File: src/rtl/rr_req_sched_pkg.sv
// Shared types and width helpers for the round-robin request scheduler.
package rr_req_sched_pkg;

  // Scheduler FSM states, 2-bit encoding.
  typedef enum logic [1:0] {
    IDLE = 2'd0,
    REQ  = 2'd1,
    OWN  = 2'd2,
    REL  = 2'd3
  } state_e;

  localparam int DEF_N_CLIENTS = 4;
  localparam int DEF_MAX_HOLD  = 8;
  localparam int DEF_TIMEOUT   = 16;

  // Width of a client index; never narrower than one bit.
  function automatic int id_width(input int n);
    return (n > 1) ? $clog2(n) : 1;
  endfunction

  // Counter width: one spare bit above the larger limit so saturation is never reached in use.
  function automatic int cnt_width(input int max_hold, input int timeout);
    return $clog2((max_hold > timeout) ? max_hold : timeout) + 1;
  endfunction

endpackage

File: src/rtl/rr_req_sched_pick.sv
// Rotate-priority picker: first set request bit at or after ptr, wrapping.
module rr_req_sched_pick
  import rr_req_sched_pkg::*;
#(
  parameter int N_CLIENTS = DEF_N_CLIENTS
) (
  input  logic [N_CLIENTS-1:0]           req,
  input  logic [id_width(N_CLIENTS)-1:0] ptr,
  output logic                           valid,
  output logic [id_width(N_CLIENTS)-1:0] idx
);

  localparam int              ID_W  = id_width(N_CLIENTS);
  localparam logic [ID_W:0]   N_EXT = (ID_W+1)'(N_CLIENTS);

  logic [N_CLIENTS-1:0] rot;
  logic [ID_W-1:0]      off;
  logic [ID_W:0]        sum;

  // Rotate so that bit 0 of rot corresponds to client ptr.
  assign rot = N_CLIENTS'({req, req} >> ptr);

  // Lowest set bit of the rotated vector is the next client in round-robin order.
  always_comb begin
    valid = 1'b0;
    off   = '0;
    for (int i = N_CLIENTS - 1; i >= 0; i--) begin
      if (rot[i]) begin
        valid = 1'b1;
        off   = ID_W'(i);
      end
    end
  end

  // Undo the rotation: idx = (ptr + off) mod N_CLIENTS.
  always_comb begin
    sum = {1'b0, ptr} + {1'b0, off};
    if (sum >= N_EXT) begin
      idx = ID_W'(sum - N_EXT);
    end else begin
      idx = sum[ID_W-1:0];
    end
  end

endmodule

File: src/rtl/rr_req_sched.sv
// Round-robin request scheduler in front of a single-line request/grant arbiter.
// Picks one requesting client, requests the arbiter, hands the grant to that
// client for a bounded time, then releases and advances the round-robin pointer.
module rr_req_sched
  import rr_req_sched_pkg::*;
#(
  parameter int N_CLIENTS = DEF_N_CLIENTS,
  parameter int MAX_HOLD  = DEF_MAX_HOLD,
  parameter int TIMEOUT   = DEF_TIMEOUT
) (
  input  logic                           clk,
  input  logic                           reset_n,
  input  logic [N_CLIENTS-1:0]           cli_req,
  output logic [N_CLIENTS-1:0]           cli_gnt,
  output logic [id_width(N_CLIENTS)-1:0] cur_id,
  output logic                           busy,
  output logic                           arb_request,
  input  logic                           arb_grant,
  output logic                           err_timeout,
  output logic                           err_lost
);

  localparam int                   ID_W      = id_width(N_CLIENTS);
  localparam int                   CNT_W     = cnt_width(MAX_HOLD, TIMEOUT);
  localparam logic [CNT_W-1:0]     HOLD_LAST = CNT_W'(MAX_HOLD - 1);
  localparam logic [CNT_W-1:0]     WAIT_LAST = CNT_W'(TIMEOUT - 1);
  localparam logic [ID_W-1:0]      ID_LAST   = ID_W'(N_CLIENTS - 1);
  localparam logic [N_CLIENTS-1:0] ONE_HOT0  = N_CLIENTS'(1);

  state_e               state_q, state_d;
  logic [ID_W-1:0]      ptr_q, ptr_d;
  logic [ID_W-1:0]      cur_id_q, cur_id_d;
  logic [CNT_W-1:0]     wait_cnt_q, wait_cnt_d;
  logic [CNT_W-1:0]     hold_cnt_q, hold_cnt_d;
  logic [N_CLIENTS-1:0] cli_gnt_q, cli_gnt_d;
  logic                 arb_request_q, arb_request_d;
  logic                 busy_q, busy_d;
  logic                 err_timeout_q, err_timeout_d;
  logic                 err_lost_q, err_lost_d;

  logic                 pick_valid;
  logic [ID_W-1:0]      pick_idx;

  rr_req_sched_pick #(
    .N_CLIENTS (N_CLIENTS)
  ) u_pick (
    .req   (cli_req),
    .ptr   (ptr_q),
    .valid (pick_valid),
    .idx   (pick_idx)
  );

  // Next-state and next-output logic; every output is a registered copy of its _d.
  always_comb begin
    state_d       = state_q;
    ptr_d         = ptr_q;
    cur_id_d      = cur_id_q;
    wait_cnt_d    = wait_cnt_q;
    hold_cnt_d    = hold_cnt_q;
    cli_gnt_d     = cli_gnt_q;
    arb_request_d = arb_request_q;
    err_timeout_d = 1'b0;
    err_lost_d    = 1'b0;

    case (state_q)
      IDLE: begin
        cli_gnt_d     = '0;
        arb_request_d = 1'b0;
        if (pick_valid) begin
          cur_id_d      = pick_idx;
          arb_request_d = 1'b1;
          wait_cnt_d    = '0;
          state_d       = REQ;
        end
      end

      REQ: begin
        if (arb_grant) begin
          cli_gnt_d  = ONE_HOT0 << cur_id_q;
          hold_cnt_d = '0;
          state_d    = OWN;
        end else if (!cli_req[cur_id_q]) begin
          arb_request_d = 1'b0;
          state_d       = REL;
        end else if (wait_cnt_q == WAIT_LAST) begin
          err_timeout_d = 1'b1;
          arb_request_d = 1'b0;
          state_d       = REL;
        end else if (wait_cnt_q != '1) begin
          wait_cnt_d = wait_cnt_q + CNT_W'(1);
        end
      end

      OWN: begin
        // A lost grant is reported even if the client is also letting go.
        if (!arb_grant) begin
          err_lost_d    = 1'b1;
          cli_gnt_d     = '0;
          arb_request_d = 1'b0;
          state_d       = REL;
        end else if (!cli_req[cur_id_q] || (hold_cnt_q == HOLD_LAST)) begin
          cli_gnt_d     = '0;
          arb_request_d = 1'b0;
          state_d       = REL;
        end else if (hold_cnt_q != '1) begin
          hold_cnt_d = hold_cnt_q + CNT_W'(1);
        end
      end

      REL: begin
        cli_gnt_d     = '0;
        arb_request_d = 1'b0;
        // Pointer moves past the client just handled, whether served or aborted.
        if (!arb_grant) begin
          ptr_d   = (cur_id_q == ID_LAST) ? '0 : cur_id_q + ID_W'(1);
          state_d = IDLE;
        end
      end

      default: begin
        cli_gnt_d     = '0;
        arb_request_d = 1'b0;
        state_d       = IDLE;
      end
    endcase

    busy_d = (state_d != IDLE);
  end

  // State, pointer, counters and output registers; async reset clears all at once.
  always_ff @(posedge clk or negedge reset_n) begin
    if (!reset_n) begin
      state_q       <= IDLE;
      ptr_q         <= '0;
      cur_id_q      <= '0;
      wait_cnt_q    <= '0;
      hold_cnt_q    <= '0;
      cli_gnt_q     <= '0;
      arb_request_q <= 1'b0;
      busy_q        <= 1'b0;
      err_timeout_q <= 1'b0;
      err_lost_q    <= 1'b0;
    end else begin
      state_q       <= state_d;
      ptr_q         <= ptr_d;
      cur_id_q      <= cur_id_d;
      wait_cnt_q    <= wait_cnt_d;
      hold_cnt_q    <= hold_cnt_d;
      cli_gnt_q     <= cli_gnt_d;
      arb_request_q <= arb_request_d;
      busy_q        <= busy_d;
      err_timeout_q <= err_timeout_d;
      err_lost_q    <= err_lost_d;
    end
  end

  assign cli_gnt     = cli_gnt_q;
  assign cur_id      = cur_id_q;
  assign busy        = busy_q;
  assign arb_request = arb_request_q;
  assign err_timeout = err_timeout_q;
  assign err_lost    = err_lost_q;

endmodule

File: config.mk
export PLATFORM = ihp-sg13g2
export DESIGN_NAME = rr_req_sched
export DESIGN_NICKNAME = d
export VERILOG_FILES = /design/src/rtl/rr_req_sched_pkg.sv /design/src/rtl/rr_req_sched_pick.sv /design/src/rtl/rr_req_sched.sv
export SDC_FILE = /design/constraint.sdc
export NUM_CORES = 1
export LEC_CHECK = 0
export BUFFER_PORTS_ARGS = -buffer_cell sg13g2_buf_1
export CAP_MARGIN = 15
export CORE_MARGIN = 25
export CORE_UTILIZATION = 57
export DETAILED_ROUTE_END_ITERATION = 8
export GPL_ROUTABILITY_DRIVEN = 0
export MAX_ROUTING_LAYER = Metal4
export PLACE_DENSITY = 0.8
export SLEW_MARGIN = 15
export SYNTH_ARGS = -nofsm -noshare
export SYNTH_HDL_FRONTEND = slang
export SYNTH_HIERARCHICAL = 1
export SYNTH_SLANG_ARGS = --single-unit
File: constraint.sdc
create_clock -name clk -period 1.2 [get_ports clk]
set_input_delay 0.18 -clock clk [delete_from_list [all_inputs] [get_ports clk]]
set_output_delay 0.18 -clock clk [all_outputs]
set_load 0.005 [all_outputs]
; Yosys cells after proc, flatten, opt, wreduce, memory -nomap -nowiden
; Cells that the tools add are included.
[word_totals]
regBits = 24
input_bits = 7
output_inout_bits = 10
word_cells = 100
[classes]
add_sub_neg = 5
n_lt_le_gt_ge = 2
eq_ne = 19
shift = 2
mux = 48
n_bitwise = 1
reduce_logical = 13
[op_table]
columns = cell, n
row1 = $mux W5, 9
row2 = $mux W2, 13
row3 = $pmux W5 S2, 2
row4 = $ne A2 B2 Y1 const B, 9
row5 = $mux W1, 17
row6 = $mux W4, 3
row7 = $pmux W4 S3, 1
row8 = $add A5 B1 Y5 const B, 2
row9 = $ne A5 B5 Y1 const B, 2
row10 = $pmux W2 S4, 1
row11 = $shr A8 B2 Y4, 1
row12 = $eq A2 B2 Y1 const B, 3
row13 = $ne A3 B3 Y1 const B, 2
row14 = $reduce_and A2 Y1, 3
row15 = $reduce_and A6 Y1, 1
row16 = $reduce_bool A2 Y1, 3
row17 = $eq A5 B3 Y1 const B, 1
row18 = $eq A5 B4 Y1 const B, 1
row19 = $reduce_and A5 Y1, 1
row20 = $pmux W1 S4, 1
row21 = $shl A1 B2 Y4 const A, 1
row22 = $add A2 B2 Y3, 1
row23 = $ge A3 B3 Y1 const B, 1
row24 = $lt A2 B3 Y1 const B, 1
row25 = 10 further kinds, 10

; Logic depth before layout (Yosys ltp)
; Gate-level depths: netlist of run 1.
[logic_depth]
word_depth = 8
depth_mapped = 6
depth_no_buf = 5

; Cells and area by module
; Netlist of run 1, hierarchy kept.
[modules_own_cells]
columns = mod, n_inst, cells_per_inst, area_per_inst_um2, seq_area_each_um2
row1 = rr_req_sched, 1, 124, 2175.4, 1175.7
row2 = rr_req_sched_pick, 1, 17, 168.7, 0.0

; Worst setup path after synthesis of run 1
; No wires, ideal clock.
[synth_path]
path_kind = register -> register
startpoint = register cur_id_q[1], in the netlist cur_id[1]
endpoint = register cli_gnt_q[0], in the netlist cli_gnt[0]
setup_ps = 119
arrival_time_ps = 934
required_ps = 1081
path_slack_ps = 147
path_stages_with_launch = 7
path_buffers = 1
synth_period_minus_slack_ps = 1053
path_cell_list = dfrbpq_1 buf_8 mux2_2 a22oi_1 nor3_2 or2_1 a21o_1
[synth_between]
elab_chain_cells = 6
elab_cells_between_ends = 9
cone_classes = eq/ne (1) / shift (1) / mux (4) / reduce/logical (3)
[synth_rtl]
columns = item, line
row1 = "start, declared", rr_req_sched.sv:32  ; logic [ID_W-1:0] cur_id_q, cur_id_d;
row2 = "start signal, assigned", rr_req_sched.sv:146  ; cur_id_q <= cur_id_d;
row3 = $bmux W1 S2, rr_req_sched.sv:101  ; end else if (!cli_req[cur_id_q] || (hold_cnt_q == HOLD_LAST)) begin
row4 = $mux W1 (implied by the code), rr_req_sched.sv:101
row5 = $logic_not A1 Y1, rr_req_sched.sv:101
row6 = $logic_or A1 B1 Y1, rr_req_sched.sv:101
row7 = $ne A3 B3 Y1 (no source line), -
row8 = $reduce_and A2 Y1 (no source line), -
row9 = "end signal, assigned", rr_req_sched.sv:149  ; cli_gnt_q <= cli_gnt_d;
row10 = "end, declared", rr_req_sched.sv:35  ; logic [N_CLIENTS-1:0] cli_gnt_q, cli_gnt_d;
; Parallel ways exist; a longest one is shown, timed or not. The select of a mux whose other input is x is not followed.
; A chain may end at the register's enable or synchronous reset.

; Final worst setup path of run 1
[layout_path]
startpoint = register cur_id_q[0], in the netlist cur_id[0]
endpoint = register wait_cnt_q[1]
[layout_between]
elab_chain_cells = 4
[layout_rtl]
columns = item, line
row1 = $bmux W1 S2, rr_req_sched.sv:82  ; end else if (!cli_req[cur_id_q]) begin
row2 = $mux W1 (implied by the code), rr_req_sched.sv:82
row3 = $ne A2 B2 Y1 (no source line), -
row4 = $reduce_and A6 Y1 (no source line), -
row5 = "end signal, assigned", rr_req_sched.sv:147  ; wait_cnt_q <= wait_cnt_d;
row6 = "end, declared", rr_req_sched.sv:33  ; logic [CNT_W-1:0] wait_cnt_q, wait_cnt_d;
; No other way between the ends. The select of a mux whose other input is x is not followed.

==> results by group, run 1 <==
Outcome
  • Result of the run: complete, no violations

Yosys
  • Synthesized-area fraction occupied by xor and xnor cells: 1.24%
  • Yosys top cell area share: 50.2%
  • Yosys warning count: 4
  • Post-synthesis cell type with the largest combined area: dfrbpq_1
  • Number of flip-flops and latches in the synthesized netlist: 24
  • Post-synthesis share of cell area spent on and, or, nand and nor gates: between 20% and 30%
  • Share of synthesized area spent on multiplexers: 5.73%
  • Synth Flop Type: dfrbpq_1
  • Sequential-to-total area share from yosys stat: 50.2%
  • Number of cells produced by synthesis: 141
  • Cell types with the largest area share after synthesis: dfrbpq_1 50%, o21ai_1 6.2%, nand2_1 5.0%, a21oi_1 3.5%, nor3_1 3.1%
  • Cell area after synthesis: 0.00234 mm²
  • Largest family of logic cells by synthesized area: simple AND/OR/NAND/NOR gates
  • Compound-Gate Fraction of Synth Area: 14.5%
  • Nets in the synthesized netlist: 148
  • Synthesized area divided by synthesized cell count: 16.6 µm²
  • Number of distinct standard cells referenced by the synthesized netlist: 30

STA
  • Final cycle utilization of the critical path: 92.9%
  • Worst Clk Skew: approximately 12 ps
  • Final critical path time including I/O delays and setup: 1120 ps
  • Setup violators final: 0
  • Worst slew slack as a fraction of its limit: 90.2%
  • Measured slew at the worst slew-check pin: 246 ps
  • Pins over their fanout limit: 0
  • FMAX: 897 MHz
  • Number of max-slew violations in the final report: 0
  • Final Hold Viols: 0
  • Setup slack of the critical path after layout: 84.7 ps

Setup path
  • Critical path's largest stage delay: 270 ps
  • CP Data Arrival Time: 1210 ps
  • Required time at the endpoint of the critical path: between 1000 and 1500 ps
  • Kind of critical path: flip-flop to flip-flop
  • Kind of cell with the highest combined delay on the critical path: multiplexers
  • Worst path bufs/invs: 2
  • Crit-path slowest cell: dfrbpq_1
  • Cells along the critical path: mux4_1 > nand3_1 > buf_4 > nor2_1 > mux2_1 > inv_1
  • Nature of the critical path startpoint: flip-flop
  • Max Fanout on Critical Path: 8
  • Endpoint class of the critical path: flip-flop

Hold path
  • Tightest Hold Check Type: input pin to asynchronous set/reset pin

Routing
  • Overall via count from detail_route: between 1000 and 1500
  • Total wire length after detailed routing: 3960 µm
  • Remaining DRCs: 0
  • WL/cell: approximately 23 µm
  • Vias per cell: 6.50
  • Detailed Route Iter0 Violations: 108
  • Count of nets left with antenna violations after detail routing: 0
  • Number of detailed-routing iterations run before antenna repair: 4

Floorplanning
  • Number of tapcells: 0
  • Vertical die dimension: 114 µm
  • Row Count: 16
  • Horizontal die dimension: roughly 110 µm
  • Total Die Area: 0.0130 mm²
  • Top-level port count: 17
  • Placeable core region: 0.00383 mm²
  • Initial core utilization: 61.2%

Finish
  • Layout Cell Area excl Fill: 0.00256 mm²
  • Final Net Count: roughly 180
  • Filler instances: 185
  • Most common cell after layout, fill and taps aside: buf_1
  • Diodes inserted: 0
  • Fraction of final layout cells sized beyond drive strength 1: between 10% and 20%
  • Leading cell types in the layout, fill and taps excluded: 27 x buf_1, 23 x dfrbpq_1, 16 x o21ai_1
  • Area growth from synthesis to final layout: 9.29%

Power and ir drop
  • Switching component of the power: 696 µW
  • Leakage power of the design: 0.0921 µW
  • Gate power share: between 20% and 30%
  • Reg power frac: 61.7%
  • Int Power: approximately 1800 µW
  • Clock network power share: 9.5%
  • Net switching share of the total power: 27.6%
  • Power Dens Cells: 985 mW/mm²
  • Worst IR Drop VDD: ~6.6 mV

Clocking
  • Insertion delay of the later-clocked pin in the worst-skew pair: between 200 and 250 ps
  • Hold bufs inserted after CTS: 0
  • Number of buffers inserted during clock tree synthesis: 5
  • H-tree levels: 2
  • TritonCTS clock tree: done
  • Number of clock sinks: 24
  • Largest buffer count on any clock path: 2
  • Root buffer cell: buf_2
  • Clock-pin transition on the worst setup and hold timing paths: about 70 ps

GRT
  • Wire length of the first global-routing pass: 6260 µm
  • Sum of overflow across all layers after global routing: 0
  • GRT Util Overall: between 6 and 7%
  • Pin count of the biggest net entering global routing: 9
  • Number of antenna violations at the first check in global routing: 0
  • Vias in the first global route: 1013

Place
  • Placement-stage cell area: roughly 0.0025 mm²
  • Setup Slack @ Placement: 53.6 ps
  • Placed wire-length estimate after detailed placement: 3190 µm
  • Port bufs: 16

Flow run
  • Max capacitance violation total: 0
[metrics by stage]
stage | setup TNS [ps] | utilization, % | total power, µW | hold WS (ps) | cells
6_report | 0 | 66.9 | 2520 | 256 | 173
5_1_grt | -16.8 | 66.9 | 2680 | 250 | 173
4_1_cts | 0 | 65.9 | 2520 | 238 | 170
3_5_place_dp | 0 | 64.7 | 2280 | 283 | 165
3_3_place_gp | 0 | 64.7 | 2260 | 285 | 165
2_1_floorplan | 0 | - | 2110 | 252 | 141
[synthesized netlist by cell type (2+ instances only)]
library cell,count
inv_1,11
nor2_1,8
o21ai_1,16
a21o_1,4
a221oi_1,2
nand2b_1,5
dfrbpq_1,24
or2_1,2
a22oi_1,3
nor2b_1,3
and2_1,3
nand3_1,5
buf_8,2
nor4_1,3
nand2_1,16
mux2_2,3
a21oi_1,9
mux2_1,2
nor3_1,8
xnor2_1,2
[worst register-to-register path, stage delays in order (launching register included)]
cell and delay (ps):
dfrbpq_1 270, mux4_1 270, nand3_1 80, buf_4 100, nor2_1 80, mux2_1 170, inv_1 30
[area by class of cell]
type	count	area, µm²	share of cell area (%)
clock buffer	5	45.4	1.77
inverter	13	78.0	3.05
multi-input combinational	101	1030	40.3
sequential	24	1180	46.0
timing repair buffer	30	229	8.92
[cells by family after synthesis]
group	after synthesis
compound gates	34
simple gates	59
mux	6
flops	24
xor+xnor	2
buf+inv	16
[flip-flops by register name, summed over array words and instances, names as in the netlist]
register / flops
hold_cnt_q: 5
wait_cnt_q: 5
cli_gnt: 4
cur_id: 2
ptr_q: 2
state_q: 2
arb_request: 1
busy: 1
err_lost: 1
err_timeout: 1
[power groups by stage]
| stage | registers [µW] | clock network [µW] | logic (µW) |
|---|---|---|---|
| after floorplan | 1520 | 0 | 588 |
| after global placement | 1560 | 0 | 694 |
| after detailed placement | 1570 | 0 | 714 |
| after CTS | 1550 | 249 | 717 |
| after global routing | 1580 | 281 | 816 |
| final | 1560 | 240 | 727 |
[timing repair]
| item | CTS | global route |
|---|---|---|
| setup buffers | 0 | 3 |
| resized for setup | 0 | 2 |
| endpoints found under the setup margin | 0 | 9 |
[path summary, 6_finish.rpt]
kind / start / end / slack, ps / cells past startpoint
min in group clk: arb_grant / cli_gnt[1]$_DFFE_PN0P_ / 260 / 3
setup reg to reg: cur_id[0]$_DFFE_PN0P_ / wait_cnt_q[1]$_DFFE_PN0P_ / 80 / 6
max in group asynchronous: reset_n / cli_gnt[0]$_DFFE_PN0P_ / 690 / 2
hold reg to reg: cli_gnt[1]$_DFFE_PN0P_ / cli_gnt[1]$_DFFE_PN0P_ / 300 / 2
hold / removal: reset_n / arb_request$_DFFE_PN0P_ / 260 / 1
setup / recovery: cur_id[0]$_DFFE_PN0P_ / wait_cnt_q[1]$_DFFE_PN0P_ / 80 / 6
[metal layers]
layer   wire length, µm  share of wire (%)  up-vias  track usage, %
Metal5                0                  0        -               -
Metal4              254                6.4        0           0.149
Metal3             1630                 41       54            6.28
Metal2             2080                 53      493            12.5
Metal1                -                  -      578               -
No activity file was read; power rests on OpenSTA's default activity.
==> inputs of run 2 (changes only) <==
--- a/config.mk
+++ b/config.mk
@@ -13,6 +13,8 @@
 export GPL_ROUTABILITY_DRIVEN = 0
 export MAX_ROUTING_LAYER = Metal4
 export PLACE_DENSITY = 0.8
+export RECOVER_POWER = 25
+export REMOVE_ABC_BUFFERS = 1
 export SLEW_MARGIN = 15
 export SYNTH_ARGS = -nofsm -noshare
 export SYNTH_HDL_FRONTEND = slang
==> run 2 against run 1 <==
Non-clock buffer count is 1 lower. Combinational power is 0.6% lower. Design area fell by 0.78%. Setup slack better by 12 ps. Utilization decreased by 0.52 points. Critical path depth unchanged. Largest power group unchanged.
==> results by group, run 2 (synthesized netlist as in run 1, its figures left out) <==
Setup path
  • Critical path origin: cur_id[1]$_DFFE_PN0P_
  • Kind of critical path: flip-flop to flip-flop
  • R2R Setup Slk: 100 ps (about the same)
  • Endpoint class of the critical path: flip-flop
  • Required time at the endpoint of the critical path: 1290 ps (about the same)
  • CP Data Arrival Time: 1190 ps (-20 ps)
  • Worst r2r path cells: 6 (unchanged)
  • Max Fanout on Critical Path: 7 (-1)
  • R2R Path End: hold_cnt_q[2]$_DFFE_PN0P_
  • R2r startpoint: cur_id[1]$_DFFE_PN0P_
  • Nature of the critical path startpoint: flip-flop
  • Worst setup endpoint: hold_cnt_q[2]$_DFFE_PN0P_

Finish
  • Final Net Count: 181 (-0.55%)
  • Leading cell types in the layout, fill and taps excluded: 29 x buf_1, 22 x dfrbpq_1, 16 x nand2_1, 16 x o21ai_1, 11 x inv_1
  • Number of standard cells in the final layout excluding fillers: 172 (-0.58%)
  • Diodes inserted: 0 (unchanged)
  • Layout Cell Area excl Fill: 0.00254 mm² (-0.78%)
  • Fraction of final layout cells sized beyond drive strength 1: 8.72% (-1.7 points)
  • Most common cell after layout, fill and taps aside: buf_1
  • Area growth from synthesis to final layout: 8.44%

Place
  • Placement-stage cell area: 0.00249 mm² (+0.51%)
  • Port bufs: 16 (unchanged)
  • Placed wire-length estimate after detailed placement: 3100 µm (-2.6%)
  • Number of instances in the placed design: 167 (+1.2%)

Routing
  • Count of nets left with antenna violations after detail routing: 0 (unchanged)
  • Total wire length after detailed routing: 3950 µm (-0.40%)
  • WL/cell: 22.9 µm (+0.18%)
  • Number of detailed-routing iterations run before antenna repair: 4 (unchanged)
  • Remaining DRCs: 0 (unchanged)
  • Vias per cell: 6.48 (-0.31%)
  • Detailed Route Iter0 Violations: 113 (+4.6%)
  • Overall via count from detail_route: 1115 (-0.89%)

Power and ir drop
  • Leakage power of the design: 0.0920 µW (about the same)
  • Power Dens Cells: 994 mW/mm² (+0.93%)
  • Total power: 2530 µW (+0.14%)
  • Worst IR Drop VDD: 5.77 mV (-12%)

GRT
  • GRT Util Overall: 6.55% (+0.25 points)
  • Most utilized layer in the global route result: Metal2
  • Sum of overflow across all layers after global routing: 0 (unchanged)
  • Metal3 track demand over resource in global routing: 7.05% (+0.77 points)
  • Wire length of the first global-routing pass: 6570 µm (+5.0%)
  • Metal2 track utilization from global routing: 12.4% (-0.037 points)
  • Number of antenna violations at the first check in global routing: 0 (unchanged)
  • Pin count of the biggest net entering global routing: 9 (unchanged)
  • Metal4 global-route usage: 0% (-0.15 points)
  • Vias in the first global route: 1114 (+10%)

Clocking
  • Clock-pin transition on the worst setup and hold timing paths: 70 ps (about the same)
  • Insertion delay of the later-clocked pin in the worst-skew pair: 200 ps (about the same)
  • Largest buffer count on any clock path: 2 (unchanged)
  • Number of clock sinks: 24 (unchanged)
  • H-tree levels: 2 (unchanged)
  • Root buffer cell: buf_2
  • Number of buffers inserted during clock tree synthesis: 5 (unchanged)
  • Postcts setup bufs: 0 (unchanged)
  • Hold bufs inserted after CTS: 0 (unchanged)
  • TritonCTS clock tree: done

STA
  • Worst slew slack as a fraction of its limit: 90.5% (+0.30 points)
  • Setup violators final: 0 (unchanged)
  • Measured slew at the worst slew-check pin: 238 ps (-7.56 ps)
  • TNS Setup: 0 ps (unchanged)
  • Pins over their fanout limit: 0 (unchanged)
  • Final Hold Viols: 0 (unchanged)
  • FMAX: 906 MHz (+1.1%)
  • Final critical path time including I/O delays and setup: 1100 ps (-11.8 ps)
  • Worst Clk Skew: 3.26 ps (-8.51 ps)
  • Setup repair after global routing missed its margin: no
  • Number of max-slew violations in the final report: 0 (unchanged)
  • Worst Hold Slack: 183 ps (-72.2 ps)
  • Final cycle utilization of the critical path: 92.0% (-0.99 points)

Hold path
  • Tightest Hold Check Type: input pin to flip-flop
  • Hold path cells: 2

Outcome
  • Result of the run: complete, no violations

Floorplanning
  • Number of tapcells: 0 (unchanged)
  • Initial core utilization: 61.2% (unchanged)
  • Total Die Area: 0.0130 mm² (unchanged)
  • Horizontal die dimension: 114 µm (unchanged)
  • Row Count: 16 (unchanged)
  • Top-level port count: 17 (unchanged)
  • Placeable core region: 0.00383 mm² (unchanged)
  • Vertical die dimension: 114 µm (unchanged)

Flow run
  • Max capacitance violation total: 0 (unchanged)
[run 2: final cells by class]
type,count,area (µm²)
repair buffers,29,210
clock buffers,5,45.4
fillers,194,1290
multi-input cells,101,1030
inverters,13,78.0
flip-flops and latches,24,1180
[run 2: repair_timing]
item	in CTS	in global routing
endpoints found under the hold margin	0	0
resized for setup	0	2
setup endpoints to repair	0	6
[run 2: stage by stage]
| stage | setup slack (ps) | utilization (%) |
|---|---|---|
| 6_report | 96.6 | 66.3 |
| 5_1_grt | 14.2 | 66.3 |
| 4_1_cts | 45.6 | 66.2 |
| 3_5_place_dp | 61.7 | 65.1 |
| 3_3_place_gp | 99.4 | 65.1 |
| 2_1_floorplan | 126 | - |
[run 2: worst min-delay path by stage]
stage                         startpoint                      to  slack (ps)
2_1_floorplan                  arb_grant      err_lost$_DFF_PN0_         240
3_3_place_gp      cli_gnt[3]$_DFFE_PN0P_  cli_gnt[3]$_DFFE_PN0P_         280
3_5_place_dp   wait_cnt_q[4]$_DFFE_PN0P_   err_timeout$_DFF_PN0_         280
4_1_cts                        arb_grant      err_lost$_DFF_PN0_         180
5_1_grt                        arb_grant      err_lost$_DFF_PN0_         160
6_report                       arb_grant      err_lost$_DFF_PN0_         180
[run 2: routing by layer]
metal,part of all wire [%],wire length [µm]
Metal5,0,0
Metal4,4.8,189
Metal3,44,1760
Metal2,51,2000
[run 2: power by group]
group | internal (µW) | switching [µW]
Clock | 83.5 | 159
Combinational | 338 | 385
Sequential | 1400 | 161
[run 2: critical path, stage by stage (launching register included)]
cell	delay [ps]
dfrbpq_2	250
mux2_2	190
a22oi_1	160
buf_1	120
nor3_1	50
o21ai_1	100
a21o_1	120
==> inputs of run 3 (changes only) <==
--- a/config.mk
+++ b/config.mk
@@ -5,14 +5,15 @@
 export SDC_FILE = /design/constraint.sdc
 export NUM_CORES = 1
 export LEC_CHECK = 0
+export ABC_AREA = 1
 export BUFFER_PORTS_ARGS = -buffer_cell sg13g2_buf_1
 export CAP_MARGIN = 15
 export CORE_MARGIN = 25
-export CORE_UTILIZATION = 57
+export CORE_UTILIZATION = 58
 export DETAILED_ROUTE_END_ITERATION = 8
 export GPL_ROUTABILITY_DRIVEN = 0
 export MAX_ROUTING_LAYER = Metal4
-export PLACE_DENSITY = 0.8
+export PLACE_DENSITY = 0.81
 export RECOVER_POWER = 25
 export REMOVE_ABC_BUFFERS = 1
 export SLEW_MARGIN = 15
==> constraint.sdc (replaced) <==
create_clock -name clk -period 1.2 [get_ports clk]
set_input_delay 0.24 -clock clk [delete_from_list [all_inputs] [get_ports clk]]
set_output_delay 0.24 -clock clk [all_outputs]
set_load 0.005 [all_outputs]
==> run 3 against run 2 <==
Combinational power grew 110%. Clock-buffer cell count is the same. Sequential share of layout area shrank 8.1 points. Sequential power is essentially flat. Flip-flop and latch count is the same. Critical path type unchanged. Highest routed layer unchanged.
==> results by group, run 3 <==
Yosys
  • Yosys warning count: 4 (unchanged)
  • Number of distinct standard cells referenced by the synthesized netlist: 20 (-33%)
  • Sequential-to-total area share from yosys stat: 44.5% (-5.6 points)
  • Cell types with the highest counts after synthesis: 55 x nand2_1, 24 x dfrbpq_1, 19 x nor2_1
  • Number of flip-flops and latches in the synthesized netlist: 24 (unchanged)
  • Synthesized area divided by synthesized cell count: 13.2 µm² (-21%)
  • Post-synthesis cell type with the largest combined area: dfrbpq_1
  • Cell with the most instances after synthesis: nand2_1
  • Yosys top cell area share: 44.5% (-5.6 points)
  • Cell types with the largest area share after synthesis: dfrbpq_1 45%, nand2_1 15%, nand2_2 7.4%, nand3_1 6.2%, nor2_1 5.2%
  • Cell area after synthesis: 0.00264 mm² (+13%)
  • Number of cells produced by synthesis: 200 (+42%)
  • Synth Flop Type: dfrbpq_1

STA
  • Worst slew slack as a fraction of its limit: 91.9% (+1.4 points)
  • FMAX: 856 MHz (-5.6%)
  • Final critical path time including I/O delays and setup: 1170 ps (+65.4 ps)
  • Final cycle utilization of the critical path: 97.4% (+5.5 points)
  • Setup slack of the critical path after layout: 31.1 ps (-65.4 ps)
  • Worst Clk Skew: 8.82 ps (+5.56 ps)
  • Worst Hold Slack: 229 ps (+45.8 ps)
  • Number of max-slew violations in the final report: 0 (unchanged)
  • Measured slew at the worst slew-check pin: 204 ps (-34.2 ps)
  • Pins over their fanout limit: 0 (unchanged)
  • Final Hold Viols: 0 (unchanged)
  • Setup violators final: 0 (unchanged)
  • Setup repair after global routing missed its margin: yes

Finish
  • Filler instances: 208 (+7.2%)
  • Fraction of final layout cells sized beyond drive strength 1: 27.5% (+19 points)
  • Total area of multi-input combinational cells: 0.00140 mm² (+36%)
  • Sequential cell area: 0.00118 mm² (+0.15%)
  • Most common cell after layout, fill and taps aside: nand2_2
  • Area growth from synthesis to final layout: 16.9%
  • Final Net Count: 253 (+40%)
  • Diodes inserted: 0 (unchanged)
  • Layout Cell Area excl Fill: 0.00309 mm² (+21%)
  • Number of standard cells in the final layout excluding fillers: 244 (+42%)
  • Leading cell types in the layout, fill and taps excluded: 38 x nand2_2, 36 x buf_1, 35 x nand2_1

Clocking
  • Number of buffers inserted during clock tree synthesis: 5 (unchanged)
  • Largest buffer count on any clock path: 2 (unchanged)
  • Number of clock sinks: 24 (unchanged)
  • Root buffer cell: buf_2
  • Clock-pin transition on the worst setup and hold timing paths: 70 ps (about the same)
  • Insertion delay of the later-clocked pin in the worst-skew pair: 210 ps (about the same)
  • TritonCTS clock tree: done
  • H-tree levels: 2 (unchanged)
  • Hold bufs inserted after CTS: 0 (unchanged)

Setup path
  • Critical path's largest stage delay: 270 ps (+20 ps)
  • Cells along the critical path: inv_8 > nand2_2 > nand2_1 > nand2_2 > nand2_2 > nor2_2 > buf_2 > nand2_2 > nand2_1 > nand2_2 > nand2_2 > nand2_2 > nor2_2 > a21oi_2
  • Required time at the endpoint of the critical path: 1290 ps (about the same)
  • Crit-path most repeated cell: nand2_2
  • CP Data Arrival Time: 1260 ps (+70 ps)
  • Endpoint class of the critical path: flip-flop
  • Nature of the critical path startpoint: flip-flop
  • Kind of critical path: flip-flop to flip-flop
  • Max Fanout on Critical Path: 6 (-1)
  • Crit-path slowest cell: dfrbpq_2

Routing
  • WL/cell: 19.8 µm (-14%)
  • Detailed Route Iter0 Violations: 101 (-11%)
  • Overall via count from detail_route: 1400 (+26%)
  • Number of detailed-routing iterations run before antenna repair: 4 (unchanged)
  • Remaining DRCs: 0 (unchanged)
  • Count of nets left with antenna violations after detail routing: 0 (unchanged)
  • Total wire length after detailed routing: 4830 µm (+22%)
  • Vias per cell: 5.74 (-11%)

GRT
  • Most utilized layer in the global route result: Metal2
  • Metal2 track utilization from global routing: 13.0% (+0.56 points)
  • Vias in the first global route: 1334 (+20%)
  • Metal3 track demand over resource in global routing: 7.53% (+0.49 points)
  • Number of antenna violations at the first check in global routing: 0 (unchanged)
  • Metal4 global-route usage: 0% (unchanged)
  • Sum of overflow across all layers after global routing: 0 (unchanged)
  • Pin count of the biggest net entering global routing: 9 (unchanged)
  • GRT Util Overall: 6.91% (+0.36 points)
  • Wire length of the first global-routing pass: 7840 µm (+19%)

Outcome
  • Result of the run: complete, no violations

Floorplanning
  • Total Die Area: 0.0138 mm² (+5.9%)
  • Initial core utilization: 61.6% (+0.40 points)
  • Top-level port count: 17 (unchanged)
  • Number of tapcells: 0 (unchanged)
  • Horizontal die dimension: 117 µm (+2.9%)
  • Placeable core region: 0.00429 mm² (+12%)
  • Vertical die dimension: 117 µm (+2.9%)
  • Row Count: 17 (+1)

Place
  • Port bufs: 16 (unchanged)
  • Placement-stage cell area: 0.00292 mm² (+17%)
  • Setup Slack @ Placement: -64.9 ps (-127 ps)
  • Placed wire-length estimate after detailed placement: 3730 µm (+20%)
  • Number of instances in the placed design: 236 (+41%)

Power and ir drop
  • Total power: 3330 µW (+32%)
  • Power Dens Cells: 1080 mW/mm² (+8.5%)
  • Worst IR Drop VDD: 16.1 mV (+180%)
  • Leakage power of the design: 0.0918 µW (-0.23%)

Flow run
  • Max capacitance violation total: 0 (unchanged)

Hold path
  • Tightest Hold Check Type: input pin to flip-flop
==> run 3: cell types whose count changed after synthesis, sizes merged, moves of 3 or more <==
cell   before  now
nor4        3    0
inv        13   23
nand3       5   18
nand2      16   73
mux2        5    0
a21oi       9    4
a21o        4    0
buf         3    0
nor3        9    6
a22oi       3    0
nor2        8   24
==> run 3: cell families after synthesis <==
logic type                count (synthesis)  share of synthesized area, %
and+or+nand+nor                         133                          42.6
DFF                                      24                          44.5
buffers and inverters                    23                          5.77
AOI/OAI and AO/OA                        19                          6.53
xor gates and xnor gates                  1                         0.550
==> run 3: final cells by class <==
cell class	instances	area share, %
multi-input cells	153	45.4
flip-flops and latches	24	38.3
repair buffers	39	9.82
inverters	23	5.06
clock buffers	5	1.47
==> run 3: path summary, 6_finish.rpt <==
check	from	endpoint	slack (ps)	cells after the start
max	ptr_q[0]$_DFFE_PN0P_	cur_id[1]$_DFFE_PN0P_	30	14
min	arb_grant	err_lost$_DFF_PN0_	230	2
max reg2reg	ptr_q[0]$_DFFE_PN0P_	cur_id[1]$_DFFE_PN0P_	30	14
min reg2reg	wait_cnt_q[4]$_DFFE_PN0P_	wait_cnt_q[4]$_DFFE_PN0P_	280	2
max in group asynchronous	reset_n	cur_id[1]$_DFFE_PN0P_	650	2
min in group asynchronous	reset_n	cli_gnt[2]$_DFFE_PN0P_	290	1
==> run 3: layer usage <==
layer   routed length [µm]  share of wire [%]
Metal3                2060                 43
Metal2                2620                 54
Metal5                   0                  0
Metal4                 150                3.1
==> run 3: stage by stage <==
step / utilization, % / setup TNS [ps]
after floorplan: - / -159
after global placement: 68.0 / -70.4
after detailed placement: 68.0 / -316
after CTS: 69.2 / 0
after global routing: 72.0 / -403
final: 72.0 / 0
==> run 3: worst max-delay path: cells and delay by family (launching register included) <==
kind	cells	cell delay, ps
buffers and inverters	2	150
AO/OA/AOI/OAI	1	30
AND/OR/NAND/NOR	11	610
flip-flops	1	270
==> run 3: repair_timing <==
item                       4_1_cts  5_1_grt
resized for setup                2       28
setup buffers                    0        3
setup endpoints to repair        5       13
gates cloned                     0        0
pin swaps                        0        8
==> run 3: power breakdown <==
group | internal (µW) | switching [µW]
registers | 1400 | 165
logic | 599 | 921
clock network | 83.5 | 162
total | 2080 | 1250
